[config.mk]
export PLATFORM = ihp-sg13g2
export DESIGN_NAME = uart_rx_flat
export DESIGN_NICKNAME = d
export VERILOG_FILES = /design/src/rtl/uart_rx_if.sv /design/src/rtl/uart_rx.sv /design/src/flat_wrapper.sv
export SDC_FILE = /design/constraint.sdc
export NUM_CORES = 1
export LEC_CHECK = 0
export BUFFER_PORTS_ARGS = -buffer_cell sg13g2_buf_2
export CAP_MARGIN = 10
export CORE_MARGIN = 20
export CORE_UTILIZATION = 54
export DETAILED_ROUTE_END_ITERATION = 8
export PLACE_DENSITY = 0.78
export SLEW_MARGIN = 0
export SYNTH_ARGS = -nofsm -noshare
export SYNTH_HDL_FRONTEND = slang
export SYNTH_SLANG_ARGS = --single-unit
[constraint.sdc]
create_clock -name clk -period 1.31 [get_ports clk]
set_clock_uncertainty 0.15 [all_clocks]
set_input_delay 0.262 -clock clk [delete_from_list [all_inputs] [get_ports clk]]
set_output_delay 0.262 -clock clk [all_outputs]
set_load 0.005 [all_outputs]
[src/rtl/uart_rx_if.sv]
// uart_rx_if: groups the serial line, enable and received-frame outputs of
// the UART receiver.
//   uart_rxd          serial input (idles high)
//   uart_rx_en        permits new start bits to be recognised
//   uart_rx_valid     one-cycle pulse, uart_rx_data holds a good frame
//   uart_rx_data      last received payload
//   uart_rx_frame_err one-cycle pulse, a stop bit sampled low
//   uart_rx_break     one-cycle pulse with frame_err when the payload is all zero
interface uart_rx_if #(
    parameter int unsigned PAYLOAD_BITS = 8
);
    logic                    uart_rxd;
    logic                    uart_rx_en;
    logic                    uart_rx_valid;
    logic [PAYLOAD_BITS-1:0] uart_rx_data;
    logic                    uart_rx_frame_err;
    logic                    uart_rx_break;

    // Receiver side
    modport slave (
        input  uart_rxd,
        input  uart_rx_en,
        output uart_rx_valid,
        output uart_rx_data,
        output uart_rx_frame_err,
        output uart_rx_break
    );

    // Line driver / frame consumer side
    modport master (
        output uart_rxd,
        output uart_rx_en,
        input  uart_rx_valid,
        input  uart_rx_data,
        input  uart_rx_frame_err,
        input  uart_rx_break
    );
endinterface

[src/rtl/uart_rx.sv]
// uart_rx: oversampling UART receiver. Recovers frames of PAYLOAD_BITS data
// bits (LSB first) and STOP_BITS stop bits from an asynchronous line,
// sampling each bit at its centre, and reports good frames, framing errors
// and break conditions as registered one-cycle pulses.
//   clk     system clock
//   resetn  synchronous active-low reset
//   rx      uart_rx_if.slave (line, enable, data and status pulses)
module uart_rx #(
    parameter int unsigned BIT_RATE     = 9600,
    parameter int unsigned CLK_HZ       = 50_000_000,
    parameter int unsigned PAYLOAD_BITS = 8,
    parameter int unsigned STOP_BITS    = 1
) (
    input  logic     clk,
    input  logic     resetn,
    uart_rx_if.slave rx
);

    localparam int unsigned CYCLES_PER_BIT = CLK_HZ / BIT_RATE;
    localparam int unsigned HALF_BIT       = CYCLES_PER_BIT / 2;
    localparam int unsigned CNT_W          = 1 + $clog2(CYCLES_PER_BIT);
    localparam int unsigned MAX_IDX        = (PAYLOAD_BITS > STOP_BITS) ? PAYLOAD_BITS : STOP_BITS;
    localparam int unsigned IDX_W          = $clog2(MAX_IDX + 1);

    typedef enum logic [2:0] {
        S_IDLE,
        S_START,
        S_DATA,
        S_STOP,
        S_WAIT_HIGH
    } state_e;

    state_e                  state_q, state_d;
    logic [1:0]              sync_q, sync_d;
    logic [CNT_W-1:0]        cnt_q, cnt_d;
    logic [IDX_W-1:0]        idx_q, idx_d;
    logic [PAYLOAD_BITS-1:0] shift_q, shift_d;
    logic [PAYLOAD_BITS-1:0] data_q, data_d;
    logic                    err_q, err_d;
    logic                    valid_q, valid_d;
    logic                    ferr_q, ferr_d;
    logic                    brk_q, brk_d;
    logic                    rxd_s;
    logic                    bit_end;
    logic                    stop_err;

    assign rxd_s    = sync_q[1];
    assign bit_end  = (cnt_q == CNT_W'(CYCLES_PER_BIT - 1));
    assign stop_err = err_q | ~rxd_s;

    // State and datapath registers; synchroniser resets to the idle level
    always_ff @(posedge clk) begin
        if (!resetn) begin
            state_q <= S_IDLE;
            sync_q  <= 2'b11;
            cnt_q   <= '0;
            idx_q   <= '0;
            shift_q <= '0;
            data_q  <= '0;
            err_q   <= 1'b0;
            valid_q <= 1'b0;
            ferr_q  <= 1'b0;
            brk_q   <= 1'b0;
        end else begin
            state_q <= state_d;
            sync_q  <= sync_d;
            cnt_q   <= cnt_d;
            idx_q   <= idx_d;
            shift_q <= shift_d;
            data_q  <= data_d;
            err_q   <= err_d;
            valid_q <= valid_d;
            ferr_q  <= ferr_d;
            brk_q   <= brk_d;
        end
    end

    // Next-state and output logic
    always_comb begin
        state_d = state_q;
        sync_d  = {sync_q[0], rx.uart_rxd};
        cnt_d   = cnt_q;
        idx_d   = idx_q;
        shift_d = shift_q;
        data_d  = data_q;
        err_d   = err_q;
        valid_d = 1'b0;
        ferr_d  = 1'b0;
        brk_d   = 1'b0;

        unique case (state_q)
            S_IDLE: begin
                if (rx.uart_rx_en && !rxd_s) begin
                    state_d = S_START;
                    cnt_d   = '0;
                end
            end
            // Re-check the line half a bit in so short glitches are rejected
            S_START: begin
                if (cnt_q == CNT_W'(HALF_BIT)) begin
                    if (rxd_s) begin
                        state_d = S_IDLE;
                    end else begin
                        state_d = S_DATA;
                        cnt_d   = '0;
                        idx_d   = '0;
                    end
                end else begin
                    cnt_d = cnt_q + CNT_W'(1);
                end
            end
            // First bit received ends up in the LSB
            S_DATA: begin
                if (bit_end) begin
                    shift_d = {rxd_s, shift_q[PAYLOAD_BITS-1:1]};
                    cnt_d   = '0;
                    if (idx_q == IDX_W'(PAYLOAD_BITS - 1)) begin
                        state_d = S_STOP;
                        idx_d   = '0;
                        err_d   = 1'b0;
                    end else begin
                        idx_d = idx_q + IDX_W'(1);
                    end
                end else begin
                    cnt_d = cnt_q + CNT_W'(1);
                end
            end
            // Leaves mid stop bit so a back-to-back start edge is not missed
            S_STOP: begin
                if (bit_end) begin
                    cnt_d = '0;
                    err_d = stop_err;
                    if (idx_q == IDX_W'(STOP_BITS - 1)) begin
                        data_d = shift_q;
                        idx_d  = '0;
                        if (stop_err) begin
                            ferr_d  = 1'b1;
                            brk_d   = (shift_q == '0);
                            state_d = S_WAIT_HIGH;
                        end else begin
                            valid_d = 1'b1;
                            state_d = S_IDLE;
                        end
                    end else begin
                        idx_d = idx_q + IDX_W'(1);
                    end
                end else begin
                    cnt_d = cnt_q + CNT_W'(1);
                end
            end
            // A line held low must return high before a new start is accepted
            S_WAIT_HIGH: begin
                if (rxd_s) begin
                    state_d = S_IDLE;
                end
            end
            default: begin
                state_d = S_IDLE;
            end
        endcase
    end

    assign rx.uart_rx_valid     = valid_q;
    assign rx.uart_rx_data      = data_q;
    assign rx.uart_rx_frame_err = ferr_q;
    assign rx.uart_rx_break     = brk_q;

endmodule

[src/flat_wrapper.sv]
// flat-port wrapper written by rule: the top's interface ports become plain ports
module uart_rx_flat 
#(
    parameter int unsigned BIT_RATE     = 9600,
    parameter int unsigned CLK_HZ       = 50_000_000,
    parameter int unsigned PAYLOAD_BITS = 8,
    parameter int unsigned STOP_BITS    = 1
)
  (clk, resetn, rx_uart_rxd, rx_uart_rx_en, rx_uart_rx_valid, rx_uart_rx_data, rx_uart_rx_frame_err, rx_uart_rx_break);
  uart_rx_if #(.PAYLOAD_BITS(PAYLOAD_BITS)) rx_i ();
  input  logic clk;
  input  logic resetn;
  input wire logic [$bits(rx_i.uart_rxd)-1:0] rx_uart_rxd;
  input wire logic [$bits(rx_i.uart_rx_en)-1:0] rx_uart_rx_en;
  output wire logic [$bits(rx_i.uart_rx_valid)-1:0] rx_uart_rx_valid;
  output wire logic [$bits(rx_i.uart_rx_data)-1:0] rx_uart_rx_data;
  output wire logic [$bits(rx_i.uart_rx_frame_err)-1:0] rx_uart_rx_frame_err;
  output wire logic [$bits(rx_i.uart_rx_break)-1:0] rx_uart_rx_break;
  assign rx_i.uart_rxd = rx_uart_rxd;
  assign rx_i.uart_rx_en = rx_uart_rx_en;
  assign rx_uart_rx_valid = rx_i.uart_rx_valid;
  assign rx_uart_rx_data = rx_i.uart_rx_data;
  assign rx_uart_rx_frame_err = rx_i.uart_rx_frame_err;
  assign rx_uart_rx_break = rx_i.uart_rx_break;
  uart_rx #(.BIT_RATE(BIT_RATE), .CLK_HZ(CLK_HZ), .PAYLOAD_BITS(PAYLOAD_BITS), .STOP_BITS(STOP_BITS)) u_core (.clk(clk), .resetn(resetn), .rx(rx_i));
endmodule
==> flow_summary.json, run 1 <==
{
  "reg2regPathDepth": 6,
  "die_height_um": 127,
  "floorplan.die_area_um2": 16200,
  "ctsRootBufferMaster": "sg13g2_buf_4",
  "row_count": 22,
  "grt_pass1_vias": 2159,
  "setup_violations": 40,
  "static_leakage_uw": 0.132,
  "wl_metal3_mm": 3.20,
  "endpoint_arrival_time_on_the_critical_path_ps": 1500,
  "synth-seq-area-share_pct": 51.1,
  "synth.top_cells.by_area": "sg13g2_dfrbpq_1, sg13g2_a21oi_1, sg13g2_nand2b_1",
  "maxCapViolations": 0,
  "violations_in_the_final_reports": "setup timing",
  "number_of_antenna_violations_at_the_first_check_in_global_routing": 0,
  "syn-instance-count": 248,
  "ys.warnings.count": 1,
  "layout.filler_cells": 293,
  "post_route_drc": 0,
  "stdcell_area_um2": 5720,
  "routed-via-count": 2190,
  "p_comb_share_pct": 6.4,
  "routed_wl_mm": 8.55,
  "criticalPathCategory": "register to register",
  "syn-cell-area_um2": 4120,
  "dr.pass1.iters": 4,
  "avgViaCountPerCell": 5.49,
  "rsz0062_at_grt": "yes",
  "fanout_violations": 0,
  "switching_power_uw": 419,
  "maxSlewViolCount": 0,
  "worstSkewPairLatency_ps": 230,
  "detailed_place.area_um2": 5020,
  "most_used_standard_cells_in_the_synthesized_netlist": "sg13g2_dfrbpq_1, sg13g2_nand2_1, sg13g2_a21oi_1",
  "cts.reportedPaths.clkPinSlew_ps": 40,
  "cellPowerDensity_nw_per_um2": 445,
  "worst_voltage_drop_across_the_vdd_grid_v": 0.00599,
  "well_tap_count": 0,
  "gr-total-overflow": 0,
  "worstPathMaxFanout": 5,
  "dr_wl_metal4_um": 367,
  "final_period_minus_worst_setup_slack_ps": 1550,
  "synth_cell_types": 34,
  "worstHoldPathType": "input port to register",
  "cp-start-kind": "register",
  "number_of_cts_inserted_buffers": 9,
  "routed_wire_length_per_instance_um": 21.4,
  "top_count_cell_post_synth": "sg13g2_dfrbpq_1",
  "portBuffers": 14,
  "power.clock.fraction_pct": 23.1,
  "drive_gt1_share_pct": 26.8,
  "top_layer_used": "Metal4",
  "final_cycle_share_pct": 118,
  "switching_part_of_the_total_power_pct": 16.5,
  "initial_core_util_pct": 57.1,
  "initialDrtViolationCount": 171,
  "diodes": 0,
  "route.layer.metal2.wl_mm": 4.98,
  "slew_at_the_pin_closest_to_its_max_slew_limit_ps": 252,
  "cts_htree_levels": 3,
  "area_delta_synth_final_pct": 38.7,
  "cp_cell_sequence": "nand3_1 > nor3_2 > and4_2 > and2_2 > and3_2 > and3_1",
  "seq_power_share_pct": 70.5,
  "fmax_mhz": 647,
  "worst_hold_path.num_cells": 2,
  "maximum_number_of_pins_on_one_net_before_global_route_repair": 9,
  "hpwl_mm": 5.54,
  "fin_util_pct": 79.2,
  "timing.critical_path.required_ps": 1260,
  "timing.critical_path.to_type": "register",
  "netlist.area_leader.share_pct": 51.1,
  "pre_cts_slack_ps": -142,
  "fin_ws_ps": -235,
  "totalPowerFinal_uw": 2550,
  "maximum_number_of_buffers_from_clock_root_to_sink": 2,
  "final_hold_viol_count": 0,
  "synthesized_area_per_cell_um2": 16.6,
  "place.gp.congestion": 0.465,
  "status": "finished with violations",
  "core_region_area_um2": 7220,
  "numClockSinks": 43,
  "wire_length_of_the_first_global_routing_pass_mm": 12.9,
  "max_slew_margin_pct": 89.9,
  "synth_largest_area_cell": "sg13g2_dfrbpq_1",
  "boundaryPins": 15,
  "synth_seq_cells": 43,
  "yosys_most_used_dff": "sg13g2_dfrbpq_1",
  "die_width_um": 127,
  "grt_use_total_pct": 7.07,
  "power.internal_uw": 2130,
  "antenna_left": 0,
  "critical_path.max_stage_delay_ps": 230,
  "fin_nets": 398,
  "cts_tree": "done",
  "timing.critical_path.slowest_stage_cell": "sg13g2_and4_2"
}
-- flip-flops by register name (all words and copies together) (netlist names) --
| name | cells |
|---|---|
| u_core.shift_q | 8 |
| u_core.rx.uart_rx_frame_err | 1 |
| u_core.state_q | 3 |
| u_core.cnt_q | 14 |
| u_core.rx.uart_rx_valid | 1 |
| u_core.idx_q | 4 |
| u_core.rx.uart_rx_data | 8 |
| u_core.sync_q | 2 |
| u_core.err_q | 1 |
| u_core.rx.uart_rx_break | 1 |
-- layout make-up --
cell class / count / area [um^2] / area share, %
Inverter: 8 / 43.5 / 0.761
Sequential cell: 43 / 2120 / 37.1
Clock buffer: 11 / 145 / 2.54
Clock inverter: 5 / 27.2 / 0.476
Timing Repair Buffer: 101 / 987 / 17.3
Multi-Input combinational cell: 188 / 2080 / 36.4
Tie cell: 43 / 312 / 5.46
-- power by group through the flow --
stage	clock (uW)	combinational, uW	sequential (uW)
after global placement	0	145	1820
after floorplan	0	95.5	1810
after detailed placement	0	147	1820
after CTS	599	151	1790
final	589	163	1790
after global routing	654	178	1790
-- cells in the final DEF (no fill, tap or decap), drive strengths merged, types with 3 or more instances in the layout --
cell type / count
xor2: 4
nand2b: 26
nand3: 10
tiehi: 43
nor2: 17
buf: 112
dfrbpq: 43
and3: 5
nand2: 30
or4: 3
nor4: 12
xnor2: 7
nor2b: 7
o21ai: 7
and2: 8
a21o: 4
nor3: 8
inv: 13
a21oi: 28
-- critical path: cells and delay by family (launching register included) --
kind,cells,cell delay [ps]
simple gates,6,1070
flops,1,200
-- layer usage --
layer   global-route usage, %  vias to the layer above
Metal1                      -                     1143
Metal2                   19.5                      980
Metal4                  0.118                        0
Metal5                      0                        -
Metal3                   9.88                       67
-- what timing repair did --
action                     CTS  global route
hold buffers                 0             0
setup buffers               12             7
setup endpoints to repair   36            40
pin swaps                   27            37
gates resized for setup     31            40
-- worst paths after layout --
check                                            end  slack [ps]                          from
hold reg to reg          u_core.sync_q[1]$_SDFF_PN1_         120   u_core.sync_q[0]$_SDFF_PN1_
setup reg to reg  u_core.rx.uart_rx_break$_SDFF_PN0_        -240  u_core.cnt_q[0]$_SDFFE_PN0P_
hold / removal           u_core.sync_q[0]$_SDFF_PN1_          50                   rx_uart_rxd
setup / recovery  u_core.rx.uart_rx_break$_SDFF_PN0_        -240  u_core.cnt_q[0]$_SDFFE_PN0P_
-- cell families after synthesis --
family | synth area share [%]
and+or+nand+nor | 30.6
DFF | 51.1
AOI/OAI and AO/OA | 9.41
buffers and inverters | 4.00
xor gates and xnor gates | 3.87
muxes | 0.880
other | 0.176
-- per-stage QoR --
stage          hold WS, ps  setup TNS, ps  cells
4_1_cts               41.3           -997    393
6_report              49.3          -5530    399
3_5_place_dp           109          -1920    367
2_1_floorplan          102          -48.1    290
5_1_grt               40.6          -7260    399
3_3_place_gp           105          -1400    367
Note: power is estimated with default switching activity, not from simulation.
==> inputs of run 2 (changes only) <==
CORE_UTILIZATION = 60   (was 54)
PLACE_DENSITY = 0.82   (was 0.78)
clock period = 1.7 ns   (was 1.31 ns; I/O delays follow)
==> run 2 against run 1 <==
The run now ends clean. Register-to-register slack better by 360 ps. Wire length is 23% lower. Hold slack better by 70 ps. Total power is 25% lower. Largest cell class unchanged. Highest routed layer unchanged.
==> flow_summary.json, run 2 (synthesized netlist as in run 1, its figures left out) <==
{
  "finalSetupTns_ps": 0,
  "floorplan.die_area_um2": 15100,
  "diodes": 0,
  "fanout_violations": 0,
  "wire_length_of_the_first_global_routing_pass_mm": 11.1,
  "portBuffers": 14,
  "grt_use_total_pct": 6.36,
  "number_of_cts_inserted_buffers": 9,
  "die_width_um": 123,
  "well_tap_count": 0,
  "switching_part_of_the_total_power_pct": 15.3,
  "avgViaCountPerCell": 5.73,
  "cp-start-kind": "register",
  "status": "finished clean",
  "area_delta_synth_final_pct": 13.6,
  "worstSkewPairLatency_ps": 220,
  "totalPowerFinal_uw": 1900,
  "maxCapViolations": 0,
  "maximum_number_of_buffers_from_clock_root_to_sink": 2,
  "layout.cells.most_common_list": "sg13g2_dfrbpq_1, sg13g2_tiehi, sg13g2_nand2_1",
  "stdcell_area_um2": 4680,
  "drive_gt1_share_pct": 10.2,
  "cts_htree_levels": 3,
  "worstPathMaxFanout": 8,
  "setup_violations": 0,
  "p_comb_share_pct": 4.9,
  "worst_hold_launch": "u_core.sync_q[0]$_SDFF_PN1_",
  "antenna_left": 0,
  "place.gp.congestion": 0.490,
  "worstReg2RegEnd": "u_core.shift_q[5]$_SDFFE_PN0P_",
  "switching_power_uw": 290,
  "dr.pass1.iters": 4,
  "fmax_mhz": 635,
  "routed_wire_length_per_instance_um": 20.3,
  "number_of_antenna_violations_at_the_first_check_in_global_routing": 0,
  "timing.critical_path.to_type": "register",
  "worst_voltage_drop_across_the_vdd_grid_v": 0.00331,
  "row_count": 21,
  "final_hold_viol_count": 0,
  "power.internal_uw": 1610,
  "numClockSinks": 43,
  "boundaryPins": 15,
  "endpoint_arrival_time_on_the_critical_path_ps": 1520,
  "hpwl_mm": 5.08,
  "cts.reportedPaths.clkPinSlew_ps": 40,
  "final_cycle_share_pct": 92.6,
  "power.clock.fraction_pct": 22.4,
  "largest_register_ff_count": 14,
  "initial_core_util_pct": 62.9,
  "detailed_place.area_um2": 4520,
  "layout.filler_cells": 321,
  "final_period_minus_worst_setup_slack_ps": 1570,
  "post_cts_hold_buffer_count": 0,
  "setup.reg_to_reg.worst_slack_ps": 130,
  "static_leakage_uw": 0.133,
  "criticalPathCategory": "register to register",
  "startpoint_of_the_worst_setup_timing_path": "u_core.cnt_q[7]$_SDFFE_PN0P_",
  "routed-via-count": 1844,
  "initialDrtViolationCount": 99,
  "routed_wl_mm": 6.55,
  "ctsRootBufferMaster": "sg13g2_buf_4",
  "fin_nets": 323,
  "core_region_area_um2": 6550,
  "maximum_number_of_pins_on_one_net_before_global_route_repair": 9,
  "tightest_hold_margin_ps": 120,
  "largest-register": "u_core.cnt_q",
  "reg2regPathDepth": 7,
  "post_route_drc": 0,
  "worstHoldPathType": "register to register",
  "worst_hold_path.num_cells": 1,
  "reg2reg_from": "u_core.cnt_q[7]$_SDFFE_PN0P_",
  "maxSlewViolCount": 0,
  "slew_at_the_pin_closest_to_its_max_slew_limit_ps": 333,
  "cts_tree": "done",
  "grt_pass1_vias": 1948,
  "rsz0062_at_grt": "no",
  "max_slew_margin_pct": 86.7,
  "seq_power_share_pct": 72.8,
  "whs_endpoint": "u_core.sync_q[1]$_SDFF_PN1_",
  "timing.critical_path.required_ps": 1640,
  "gr-total-overflow": 0,
  "die_height_um": 123,
  "cellPowerDensity_nw_per_um2": 406
}
-- run 2: cell count changes in the layout (fill, tap and decap cells not counted), sizes merged --
cell  delta
buf     -77
-- run 2: cell type report --
cell class              count  area (um^2)  area share (%)
multi-input cells         188         1850            39.4
inverters                   8         43.5           0.930
repair buffers             26          216            4.61
tie cells                  43          312            6.66
clock inverters             5         27.2           0.581
flip-flops and latches     43         2110            45.0
clock buffers               9          131            2.79
-- run 2: how the worst max path moves through the flow --
| stage | end | slack, ps | cells past startpoint |
|---|---|---|---|
| after floorplan | u_core.cnt_q[13]$_SDFFE_PN0P_ | 300 | 7 |
| after global placement | u_core.shift_q[4]$_SDFFE_PN0P_ | 200 | 7 |
| after detailed placement | u_core.rx.uart_rx_data[5]$_SDFFE_PN0P_ | 140 | 7 |
| after CTS | u_core.rx.uart_rx_data[5]$_SDFFE_PN0P_ | 130 | 7 |
| after global routing | u_core.state_q[0]$_SDFFE_PN0P_ | 5 | 7 |
| final | u_core.shift_q[5]$_SDFFE_PN0P_ | 130 | 7 |
-- run 2: per-layer routing --
metal / GRT usage [%] / vias up / share of wire (%) / wire, um
Metal5: 0 / - / 0 / 0
Metal4: 0.247 / 0 / 2.7 / 175
Metal3: 10.8 / 35 / 48 / 3140
Metal2: 14.9 / 827 / 49 / 3230
Metal1: - / 982 / - / -
-- run 2: stage by stage --
stage          worst slack [ps]  std cells  utilization, %
2_1_floorplan               299        290               -
3_3_place_gp                196        308            69.0
3_5_place_dp                137        308            69.0
4_1_cts                     126        322            71.4
5_1_grt                    5.30        322            71.5
6_report                    125        322            71.5
-- run 2: power groups by stage --
stage | Clock, uW | Sequential [uW] | Combinational, uW
2_1_floorplan | 0 | 1400 | 73.5
3_3_place_gp | 0 | 1400 | 87.1
3_5_place_dp | 0 | 1400 | 88.6
4_1_cts | 437 | 1380 | 89.1
5_1_grt | 472 | 1380 | 104
6_report | 425 | 1380 | 92.2
-- run 2: worst max-delay path, cell delays in order, from the launching register on --
cell,delay [ps]
sg13g2_dfrbpq_1,220
sg13g2_or3_1,220
sg13g2_nor3_2,110
sg13g2_nand2_1,100
sg13g2_nor4_2,310
sg13g2_buf_2,190
sg13g2_nand2_1,70
sg13g2_a21oi_1,80
-- run 2: repair_timing --
action / CTS / global route
endpoints found under the setup margin: 0 / 4
setup buffers: 0 / 0
gates resized for setup: 0 / 1
==> inputs of run 3 (changes only) <==
BUFFER_PORTS_ARGS = -buffer_cell sg13g2_buf_4   (was -buffer_cell sg13g2_buf_2)
CORE_UTILIZATION = 40   (was 60)
PLACE_DENSITY = 0.58   (was 0.82)
==> run 3 against run 2 <==
Total power up 0.51%. Global-route usage down 1.5 points. Via count down 2.7%. Largest cell class unchanged.
==> flow_summary.json, run 3 (synthesized netlist as in run 1, its figures left out) <==
{
  "status": "finished clean",
  "stdcell_area_um2": 4780,
  "reg2reg_from": "u_core.cnt_q[9]$_SDFFE_PN0P_",
  "cts.reportedPaths.clkPinSlew_ps": 40,
  "finalSetupTns_ps": 0,
  "hpwl_mm": 5.06,
  "layout.cells.most_common_list": "sg13g2_dfrbpq_1, sg13g2_tiehi, sg13g2_nand2_1",
  "number_of_cts_inserted_buffers": 9,
  "detailed_place.area_um2": 4630,
  "dr.pass1.iters": 4,
  "number_of_antenna_violations_at_the_first_check_in_global_routing": 0,
  "grt_use_total_pct": 4.90,
  "wire_length_of_the_first_global_routing_pass_mm": 10.9,
  "place.gp.congestion": 0.453,
  "static_leakage_uw": 0.338,
  "initialDrtViolationCount": 137,
  "largest-register": "u_core.cnt_q",
  "post_cts_hold_buffer_count": 0,
  "max_slew_margin_pct": 87.5,
  "setup_violations": 0,
  "routed_wire_length_per_instance_um": 20.3,
  "cts.repair.resized": 0,
  "wl_metal3_mm": 3.01,
  "cp_cell_sequence": "nor2b_1 > nand4_1 > nor4_2 > a21oi_2 > or4_1 > a21oi_1",
  "post_route_drc": 0,
  "boundaryPins": 15,
  "cp-start-kind": "register",
  "diodes": 0,
  "critical_path.max_stage_delay_ps": 290,
  "cts_htree_levels": 3,
  "cts_tree": "done",
  "routed_wl_mm": 6.61,
  "dr_wl_metal4_um": 65,
  "worstReg2RegEnd": "u_core.state_q[1]$_SDFFE_PN0P_",
  "final_hold_viol_count": 0,
  "endpoint_arrival_time_on_the_critical_path_ps": 1490,
  "fanout_violations": 0,
  "ctsRootBufferMaster": "sg13g2_buf_4",
  "slew_at_the_pin_closest_to_its_max_slew_limit_ps": 314,
  "routed-via-count": 1794,
  "tightest_hold_margin_ps": 112,
  "row_count": 26,
  "worst_voltage_drop_across_the_vdd_grid_v": 0.00313,
  "worst_hold_path.num_cells": 2,
  "route.layer.metal2.wl_mm": 3.54,
  "cts_setup_buffers": 0,
  "area_delta_synth_final_pct": 16.0,
  "numClockSinks": 43,
  "gr-total-overflow": 0,
  "maximum_number_of_buffers_from_clock_root_to_sink": 2,
  "drive_gt1_share_pct": 9.85,
  "well_tap_count": 0,
  "antenna_left": 0,
  "maximum_number_of_pins_on_one_net_before_global_route_repair": 9,
  "maxSlewViolCount": 0,
  "worst_hold_launch": "rx_uart_rxd",
  "criticalPathCategory": "register to register",
  "fin_nets": 326,
  "final_period_minus_worst_setup_slack_ps": 1530,
  "grt_pass1_vias": 1899,
  "worstPathMaxFanout": 8,
  "portBuffers": 14,
  "reg2regPathDepth": 6,
  "timing.critical_path.required_ps": 1660,
  "post-place-cells": 311,
  "rsz0062_at_grt": "no",
  "setup.reg_to_reg.worst_slack_ps": 170,
  "fmax_mhz": 655,
  "largest_register_ff_count": 14,
  "final_cycle_share_pct": 89.8,
  "cellPowerDensity_nw_per_um2": 399,
  "avgViaCountPerCell": 5.52,
  "die_width_um": 142,
  "worstSkewPairLatency_ps": 230,
  "final_cells": 325,
  "core_region_area_um2": 9950,
  "worstHoldPathType": "input port to register",
  "timing.critical_path.to_type": "register",
  "maxCapViolations": 0,
  "whs_endpoint": "u_core.sync_q[0]$_SDFF_PN1_",
  "die_height_um": 142,
  "initial_core_util_pct": 41.4,
  "floorplan.die_area_um2": 20000,
  "timing.critical_path.slowest_stage_cell": "sg13g2_dfrbpq_1"
}
[run 3: cell count changes in the layout (fill, tap and decap cells not counted)]
| cell | before | now |
|---|---|---|
| sg13g2_and2_1 | 7 | 8 |
| sg13g2_and2_2 | 1 | 0 |
| sg13g2_buf_1 | 11 | 14 |
| sg13g2_buf_2 | 15 | 0 |
| sg13g2_buf_4 | 9 | 24 |
[run 3: per-layer routing]
metal | up-vias | track usage (%) | part of all wire (%)
Metal5 | - | 0 | 0
Metal4 | 0 | 0.0947 | 0.98
Metal3 | 12 | 7.99 | 46
Metal2 | 793 | 12.0 | 53
Metal1 | 989 | - | -
[run 3: final cells by class]
cell class / count / area [um^2]
flip-flops and latches: 43 / 2110
clock buffers: 9 / 131
clock inverters: 5 / 27.2
multi-input cells: 188 / 1850
tie cells: 43 / 312
fillers: 593 / 5170
inverters: 8 / 43.5
repair buffers: 29 / 319
[run 3: worst max-delay path, delay by kind of cell (launching register included)]
family / cells / cell delay [ps]
flops: 1 / 290
simple gates: 4 / 720
compound gates: 2 / 240
[run 3: where the power goes]
group | internal, uW | switching (uW)
sequential | 1370 | 7.91
clock | 203 | 230
combinational | 35.9 | 58.9
total | 1610 | 297
[run 3: stage by stage]
stage | setup slack, ps | utilization (%) | power (uW)
after floorplan | 299 | - | 1470
after global placement | 176 | 46.5 | 1490
final | 173 | 48.1 | 1910
after global routing | 50.2 | 48.1 | 1980
after CTS | 173 | 48.1 | 1930
after detailed placement | 133 | 46.5 | 1490
[run 3: worst max-delay path by stage]
stage	startpoint	end	cells past startpoint
finish	u_core.cnt_q[9]$_SDFFE_PN0P_	u_core.state_q[1]$_SDFFE_PN0P_	6
global route	u_core.cnt_q[9]$_SDFFE_PN0P_	u_core.state_q[1]$_SDFFE_PN0P_	6
CTS	u_core.cnt_q[9]$_SDFFE_PN0P_	u_core.state_q[1]$_SDFFE_PN0P_	6
detailed placement	rx_uart_rx_en	u_core.cnt_q[13]$_SDFFE_PN0P_	7
global placement	rx_uart_rx_en	u_core.cnt_q[10]$_SDFFE_PN0P_	7
floorplan	rx_uart_rx_en	u_core.cnt_q[13]$_SDFFE_PN0P_	7
